--- src/rtl/frame_ctrl_engine.sv ---
// frame_ctrl_engine
//   Tracks the lifecycle of one Ethernet frame at a time from accepted AXI-Stream beats.
//   Every accepted beat is tagged as header, payload or discard, and its index within the
//   frame is reported. One cycle after the tlast beat, a frame_end pulse carries the frame
//   length and the runt/oversize flags. These results hold until the next frame_end.
//
//   Optional build macro: FRAME_STATS_EN adds 32-bit saturating good/runt/oversize frame
//   counters with a synchronous clear. Without it, the stat outputs are tied to 0.
//
// Ports
//   clk, rst_n        clock, asynchronous active-low reset
//   beat_accept       tvalid && tready for the current beat
//   tlast, tkeep      end-of-frame marker and byte enables (tkeep counted on tlast only)
//   frame_start       current accepted beat opens a frame                    (combinational)
//   in_header         current accepted beat carries header bytes             (combinational)
//   in_payload        current accepted beat carries payload bytes            (combinational)
//   discard           current accepted beat belongs to an oversize frame     (combinational)
//   beat_idx          index of the current accepted beat within the frame    (combinational)
//   frame_end         one-cycle pulse after the tlast beat                   (registered)
//   frame_len         total frame bytes, valid with frame_end                (registered)
//   err_runt          frame shorter than MIN_FRAME_BYTES                     (registered)
//   err_oversize      frame longer than MAX_FRAME_BYTES                      (registered)
//   stat_clr          synchronous clear of the statistics counters
//   stat_good/stat_runt/stat_oversize  frame counters

module frame_ctrl_engine #(
    parameter int unsigned DATA_BYTES      = 8,
    parameter int unsigned HDR_BYTES       = 14,
    parameter int unsigned MIN_FRAME_BYTES = 60,
    parameter int unsigned MAX_FRAME_BYTES = 1518,
    parameter int unsigned CNT_W           = 16
) (
    input  logic                  clk,
    input  logic                  rst_n,
    input  logic                  beat_accept,
    input  logic                  tlast,
    input  logic [DATA_BYTES-1:0] tkeep,
    output logic                  frame_start,
    output logic                  in_header,
    output logic                  in_payload,
    output logic                  discard,
    output logic [CNT_W-1:0]      beat_idx,
    output logic                  frame_end,
    output logic [CNT_W-1:0]      frame_len,
    output logic                  err_runt,
    output logic                  err_oversize,
    input  logic                  stat_clr,
    output logic [31:0]           stat_good,
    output logic [31:0]           stat_runt,
    output logic [31:0]           stat_oversize
);

    localparam int unsigned HDR_BEATS = (HDR_BYTES + DATA_BYTES - 1) / DATA_BYTES;
    // One spare bit so the running sum can detect counter overflow before saturating.
    localparam int unsigned SUM_W     = CNT_W + 1;
    // Wide enough for (beat_idx + 1) * DATA_BYTES with DATA_BYTES up to 64.
    localparam int unsigned IDX_W     = CNT_W + 8;
    localparam logic [CNT_W-1:0] CNT_MAX = '1;

    typedef enum logic [1:0] {StIdle, StHeader, StPayload, StDiscard} state_e;

    state_e           state_q, state_d;
    logic [CNT_W-1:0] beat_cnt_q, beat_cnt_d;
    logic [CNT_W-1:0] byte_cnt_q, byte_cnt_d;
    logic             ovf_q, ovf_d;
    logic             frame_end_q, frame_end_d;
    logic [CNT_W-1:0] frame_len_q, frame_len_d;
    logic             err_runt_q, err_runt_d;
    logic             err_oversize_q, err_oversize_d;

    logic             beat_vld;
    logic [SUM_W-1:0] keep_cnt;
    logic [SUM_W-1:0] beat_add;
    logic [SUM_W-1:0] sum_raw;
    logic [CNT_W-1:0] total;
    logic             over_now;
    logic             over_any;
    logic [IDX_W-1:0] beat_end_byte;

    // Reset also masks the combinational beat tags so every output reads 0 while in reset.
    assign beat_vld = beat_accept & rst_n;

    always_comb begin
        keep_cnt = '0;
        for (int i = 0; i < DATA_BYTES; i++) begin
            keep_cnt = keep_cnt + SUM_W'(tkeep[i]);
        end
    end

    always_comb begin
        beat_add      = tlast ? keep_cnt : SUM_W'(DATA_BYTES);
        sum_raw       = {1'b0, byte_cnt_q} + beat_add;
        total         = sum_raw[SUM_W-1] ? CNT_MAX : sum_raw[CNT_W-1:0];
        over_now      = sum_raw > SUM_W'(MAX_FRAME_BYTES);
        over_any      = ovf_q | over_now;
        beat_end_byte = (IDX_W'(beat_cnt_q) + IDX_W'(1)) * IDX_W'(DATA_BYTES);

        frame_start = beat_vld && (state_q == StIdle);
        beat_idx    = beat_vld ? beat_cnt_q : '0;
        discard     = beat_vld && ((state_q == StDiscard) || over_now);
        in_header   = beat_vld && !discard && (beat_cnt_q < CNT_W'(HDR_BEATS));
        in_payload  = beat_vld && !discard && (beat_end_byte > IDX_W'(HDR_BYTES));
    end

    always_comb begin
        state_d        = state_q;
        beat_cnt_d     = beat_cnt_q;
        byte_cnt_d     = byte_cnt_q;
        ovf_d          = ovf_q;
        frame_end_d    = 1'b0;
        frame_len_d    = frame_len_q;
        err_runt_d     = err_runt_q;
        err_oversize_d = err_oversize_q;

        if (beat_vld) begin
            if (tlast) begin
                state_d        = StIdle;
                beat_cnt_d     = '0;
                byte_cnt_d     = '0;
                ovf_d          = 1'b0;
                frame_end_d    = 1'b1;
                frame_len_d    = total;
                err_runt_d     = total < CNT_W'(MIN_FRAME_BYTES);
                err_oversize_d = over_any;
            end else begin
                beat_cnt_d = (beat_cnt_q == CNT_MAX) ? CNT_MAX : beat_cnt_q + CNT_W'(1);
                byte_cnt_d = total;
                ovf_d      = over_any;
                if (over_any) begin
                    state_d = StDiscard;
                end else begin
                    unique case (state_q)
                        StIdle:   state_d = (HDR_BEATS == 1) ? StPayload : StHeader;
                        StHeader: begin
                            if (beat_cnt_q == CNT_W'(HDR_BEATS - 1)) state_d = StPayload;
                        end
                        default:  state_d = state_q;
                    endcase
                end
            end
        end
    end

    always_ff @(posedge clk or negedge rst_n) begin
        if (!rst_n) begin
            state_q        <= StIdle;
            beat_cnt_q     <= '0;
            byte_cnt_q     <= '0;
            ovf_q          <= 1'b0;
            frame_end_q    <= 1'b0;
            frame_len_q    <= '0;
            err_runt_q     <= 1'b0;
            err_oversize_q <= 1'b0;
        end else begin
            state_q        <= state_d;
            beat_cnt_q     <= beat_cnt_d;
            byte_cnt_q     <= byte_cnt_d;
            ovf_q          <= ovf_d;
            frame_end_q    <= frame_end_d;
            frame_len_q    <= frame_len_d;
            err_runt_q     <= err_runt_d;
            err_oversize_q <= err_oversize_d;
        end
    end

    assign frame_end    = frame_end_q;
    assign frame_len    = frame_len_q;
    assign err_runt     = err_runt_q;
    assign err_oversize = err_oversize_q;

`ifdef FRAME_STATS_EN
    logic [31:0] stat_good_q, stat_good_d;
    logic [31:0] stat_runt_q, stat_runt_d;
    logic [31:0] stat_oversize_q, stat_oversize_d;

    // Counters update from the registered frame result, so they lag frame_end by one cycle.
    always_comb begin
        stat_good_d     = stat_good_q;
        stat_runt_d     = stat_runt_q;
        stat_oversize_d = stat_oversize_q;
        if (stat_clr) begin
            stat_good_d     = '0;
            stat_runt_d     = '0;
            stat_oversize_d = '0;
        end else if (frame_end_q) begin
            if (err_oversize_q) begin
                if (stat_oversize_q != '1) stat_oversize_d = stat_oversize_q + 32'd1;
            end else if (err_runt_q) begin
                if (stat_runt_q != '1) stat_runt_d = stat_runt_q + 32'd1;
            end else begin
                if (stat_good_q != '1) stat_good_d = stat_good_q + 32'd1;
            end
        end
    end

    always_ff @(posedge clk or negedge rst_n) begin
        if (!rst_n) begin
            stat_good_q     <= '0;
            stat_runt_q     <= '0;
            stat_oversize_q <= '0;
        end else begin
            stat_good_q     <= stat_good_d;
            stat_runt_q     <= stat_runt_d;
            stat_oversize_q <= stat_oversize_d;
        end
    end

    assign stat_good     = stat_good_q;
    assign stat_runt     = stat_runt_q;
    assign stat_oversize = stat_oversize_q;
`else
    logic unused_stat_clr;
    assign unused_stat_clr = stat_clr;
    assign stat_good       = '0;
    assign stat_runt       = '0;
    assign stat_oversize   = '0;
`endif

endmodule

--- config.mk ---
export PLATFORM = ihp-sg13g2
export DESIGN_NAME = frame_ctrl_engine
export DESIGN_NICKNAME = d
export VERILOG_FILES = /design/src/rtl/frame_ctrl_engine.sv
export SDC_FILE = /design/constraint.sdc
export NUM_CORES = 1
export LEC_CHECK = 0
export ABC_CLOCK_PERIOD_IN_PS = 3000
export BUFFER_PORTS_ARGS = -buffer_cell sg13g2_buf_2
export CAP_MARGIN = 20
export CORE_AREA = 25 25 204 207
export DETAILED_ROUTE_END_ITERATION = 8
export DIE_AREA = 0 0 229 232
export GPL_ROUTABILITY_DRIVEN = 0
export GPL_TIMING_DRIVEN = 0
export HOLD_SLACK_MARGIN = 0.02
export PLACE_DENSITY_LB_ADDON = 0.08
export RECOVER_POWER = 50
export SYNTH_ARGS = -nofsm -noshare
export SYNTH_HDL_FRONTEND = slang
export SYNTH_SLANG_ARGS = --single-unit
--- constraint.sdc ---
create_clock -name clk -period 3 [get_ports clk]
set_clock_uncertainty 0.1 [all_clocks]
set_input_delay 0.15 -clock clk [delete_from_list [all_inputs] [get_ports clk]]
set_output_delay 0.15 -clock clk [all_outputs]
set_load 0.005 [all_outputs]
==> results_dict.tcl <==
set metrics [dict create \
    worstRegToRegCells 13 \
    max-vdd-ir-drop_uv 1595 \
    post-cts-setup-buffer-count 0 \
    die_w_um 229 \
    timing.rr.end "beat_cnt_q[11]$_DFFE_PN0P_" \
    drv.max_cap_violation_count 0 \
    wire_per_inst_um 29.26 \
    post_route_drc 0 \
    tritoncts "done" \
    grt_use_metal4_pct 0 \
    period_minus_slack_ps 2778 \
    worstSetupPathType "input port to flop" \
    combinational_family_with_the_most_area_after_synthesis "simple AND/OR/NAND/NOR gates" \
    via_count 4528 \
    grt-ovfl-total 0 \
    avgSynthCellArea_um2 12.80 \
    netlist_instances 615 \
    post_layout_nonfiller_instances 802 \
    cellPowerDensity_nw_per_um2 197.3 \
    number_of_global_route_vias_before_repair 4813 \
    dp.cells 791 \
    fp-row-count 47 \
    ys_ff_latch 54 \
    clock_sink_count 54 \
    cell_with_the_largest_stage_delay_on_the_worst_path "a221oi_1" \
    detailedPlacementHpwl_mm 19.60 \
    holdCritStartpoint "frame_len[4]$_DFFE_PN0P_" \
    antenna_diode_count 0 \
    synth_simple_gate_area_share_pct 26.69 \
    setup.reg_to_reg.worst_slack_ps 680 \
    ctsRootBufferMaster "buf_8" \
    groute.layer.metal2.usage_pct 13.95 \
    timing.critical_path.mode_cell "buf_1" \
    filler_cell_count_in_the_final_layout 2225 \
    final-max-slew-violation-count 0 \
    hold_end "frame_len[4]$_DFFE_PN0P_" \
    synth_flop_cell "dfrbpq_1" \
    synthDistinctLibCells 34 \
    critPathLaunchType "input port" \
    critical_path.cell_chain "buf_2 -> buf_1 -> buf_1 -> xnor2_1 -> mux2_1 -> nand3b_1 -> a21oi_1 -> nand2_2 -> a221oi_1 -> buf_4 -> buf_1 -> nor3_2 -> buf_8 -> buf_1 -> and3_1 -> a221oi_1" \
    synth_compound_gate_area_share_pct 19.45 \
    synthToLayoutAreaGrowth_pct 19.64 \
    drt-initial-drc-count 302 \
    worst_slew_pin_slew_ps 508.9 \
    end_kind "flop" \
    clock_pin_slew_reported_for_the_worst_setup_and_hold_paths_after_clock_tree_synthesis_ps 30 \
    antenna_violations_before_repair 0 \
    grt_util_all_layers_pct 5.941 \
    setup-violations-final 0 \
    grt_pass1_wl_mm 35.43 \
    global_route.peak_usage_layer "Metal2" \
    max-slew-margin-rel_pct 79.70 \
    cts_htree_levels 3 \
    cellLeakagePower_nw 1414 \
    core_area_um2 31720 \
    buffer_ports.inserted 44 \
    top_achievable_clock_speed_mhz 360.0 \
    worst_skew_pair.late_latency_ps 180 \
    cts_made_buffers 9 \
    hold_buffers 0 \
    fanout_violations 0 \
    critical_path.max_fanout 8 \
    whs_path_depth 2 \
    number_of_iterations_in_the_first_detailed_routing_pass 4 \
    synth_mux_area_share_pct 1.152 \
    grt_max_degree 9 \
    global_route.usage.metal3_pct 10.14 \
    pin_count 148 \
    data_required_time_at_the_worst_endpoint_ps 2940 \
    postRouteAntennaNets 0 \
    initial_cell_density_of_the_core_pct 24.82 \
    clockBufferDepth 2 \
    finish.net_count 815 \
    yosysWarnings 1 \
    final_min_period_over_clock_period_pct 92.60 \
    final_layout_size_suffix_gt1_share_pct 6.359 \
    hold_slack_ps 180.1 \
    hold_path.class "flop to flop" \
    rsz0062_at_grt "false" \
    post_synthesis_sequential_area_ratio_pct 33.60 \
    finalSetupTns_ps 0 \
    rr_startpoint "beat_cnt_q[0]$_DFFE_PN0P_" \
    die_area_um2 53130 \
    cts_repair_resize_count 0 \
    synth-xor-area-share_pct 2.766 \
    timing_hold_violations_final 0 \
    status "finished, final reports clean" \
    tap_cells 0 \
    route.detailed.vias_per_inst 5.646 \
    fp.dieH_um 232 \
    mapped_cell_area_um2 7873 \
    arrival_ps 2720 \
    postRouteWirelength_mm 23.47 \
    cpPeakStageDelay_ps 280 \
]
## cell usage after synthesis, drive strengths merged (18+ instances only)
cell type / n / area, um^2
and2: 32 / 290.3
buf: 145 / 1138
a21o: 24 / 304.8
inv: 26 / 141.5
nor3: 31 / 295.7
nor2: 45 / 330.2
nand2: 36 / 268.5
dfrbpq: 54 / 2645
o21ai: 35 / 317.5
a221oi: 18 / 261.3
a21oi: 57 / 517.1
nand3: 21 / 190.5
## worst max-delay path: cells and delay by family
family / cells / cell delay [ps]
XOR/XNOR: 1 / 230
AO/OA/AOI/OAI: 3 / 640
buffers and inverters: 7 / 910
multiplexers: 1 / 260
AND/OR/NAND/NOR: 4 / 530
## cell families after synthesis
family | after synthesis
AND/OR/NAND/NOR | 223
buffers and inverters | 171
AO/OA/AOI/OAI | 146
flip-flops | 54
XOR/XNOR | 15
multiplexers | 5
other | 1
## flip-flops by register name, indices dropped and copies added, names as in the netlist
name          flops
byte_cnt_q       16
frame_end         1
beat_cnt_q       16
err_runt          1
ovf_q             1
err_oversize      1
state_q           2
frame_len        16
## per-layer routing
metal / up-vias / routed length, um
Metal2: 2132 / 12140
Metal1: 2350 / -
Metal4: 0 / 197
Metal5: - / 0
Metal3: 46 / 11130
## area by class of cell
class / instances / area (um^2) / share of cell area, %
multi-input cells: 389 / 3941 / 41.84
flip-flops and latches: 54 / 2645 / 28.09
plain buffers: 145 / 1138 / 12.08
tie cells: 96 / 696.7 / 7.397
repair buffers: 81 / 633.2 / 6.723
clock buffers: 9 / 212.3 / 2.254
inverters: 26 / 141.5 / 1.503
clock inverters: 2 / 10.89 / 0.1156
## where the power goes
part / internal, mW / switching, mW
Sequential: 1.06 / 0.0239
Clock: 0.223 / 0.191
Combinational: 0.141 / 0.219
Total: 1.42 / 0.434
## worst max-delay path by stage
stage / from / endpoint / slack, ps / cells past startpoint
2_1_floorplan: tkeep[6] / byte_cnt_q[11]$_DFFE_PN0P_ / 850 / 15
3_3_place_gp: tkeep[6] / byte_cnt_q[9]$_DFFE_PN0P_ / 300 / 14
4_1_cts: tkeep[0] / byte_cnt_q[12]$_DFFE_PN0P_ / 270 / 16
3_5_place_dp: tkeep[0] / byte_cnt_q[12]$_DFFE_PN0P_ / 80 / 16
6_report: tkeep[0] / byte_cnt_q[12]$_DFFE_PN0P_ / 220 / 16
5_1_grt: tkeep[0] / byte_cnt_q[11]$_DFFE_PN0P_ / 30 / 18
## per-stage QoR
step / area, um^2 / setup WS, ps / util (%) / power (mW)
2_1_floorplan: 8562 / 849.2 / - / 1.320
3_3_place_gp: 8961 / 304.5 / 28.25 / 1.443
3_5_place_dp: 9230 / 77.15 / 29.10 / 1.454
4_1_cts: 9453 / 270.0 / 29.80 / 1.872
5_1_grt: 9419 / 27.38 / 29.69 / 1.955
6_report: 9419 / 221.9 / 29.69 / 1.858
## layout by cell type, fill, tap and decap left out
cell | netlist | layout
nand4_1 | 5 | 5
nor3_2 | 2 | 2
buf_4 | 2 | 2
tielo | 1 | 96
buf_8 | 4 | 13
nand2b_1 | 5 | 5
or3_1 | 3 | 3
nor3_1 | 29 | 29
or4_1 | 5 | 5
a21o_1 | 24 | 24
a21oi_1 | 57 | 57
dfrbpq_1 | 54 | 54
nand3b_1 | 2 | 2
nor4_1 | 8 | 8
nor2_1 | 44 | 44
buf_2 | 3 | 28
nand2_1 | 34 | 34
and4_1 | 9 | 9
xor2_1 | 2 | 2
o21ai_1 | 35 | 35
and2_1 | 32 | 32
nand3_1 | 21 | 21
mux2_1 | 5 | 5
nor2b_1 | 4 | 4
inv_1 | 26 | 28
nor4_2 | 3 | 3
buf_1 | 136 | 192
and3_1 | 12 | 12
a22oi_1 | 12 | 12
nor2_2 | 1 | 1
xnor2_1 | 13 | 13
a221oi_1 | 18 | 18
or2_1 | 2 | 2
nand2_2 | 2 | 2
No activity file was read; power rests on OpenSTA's default activity.
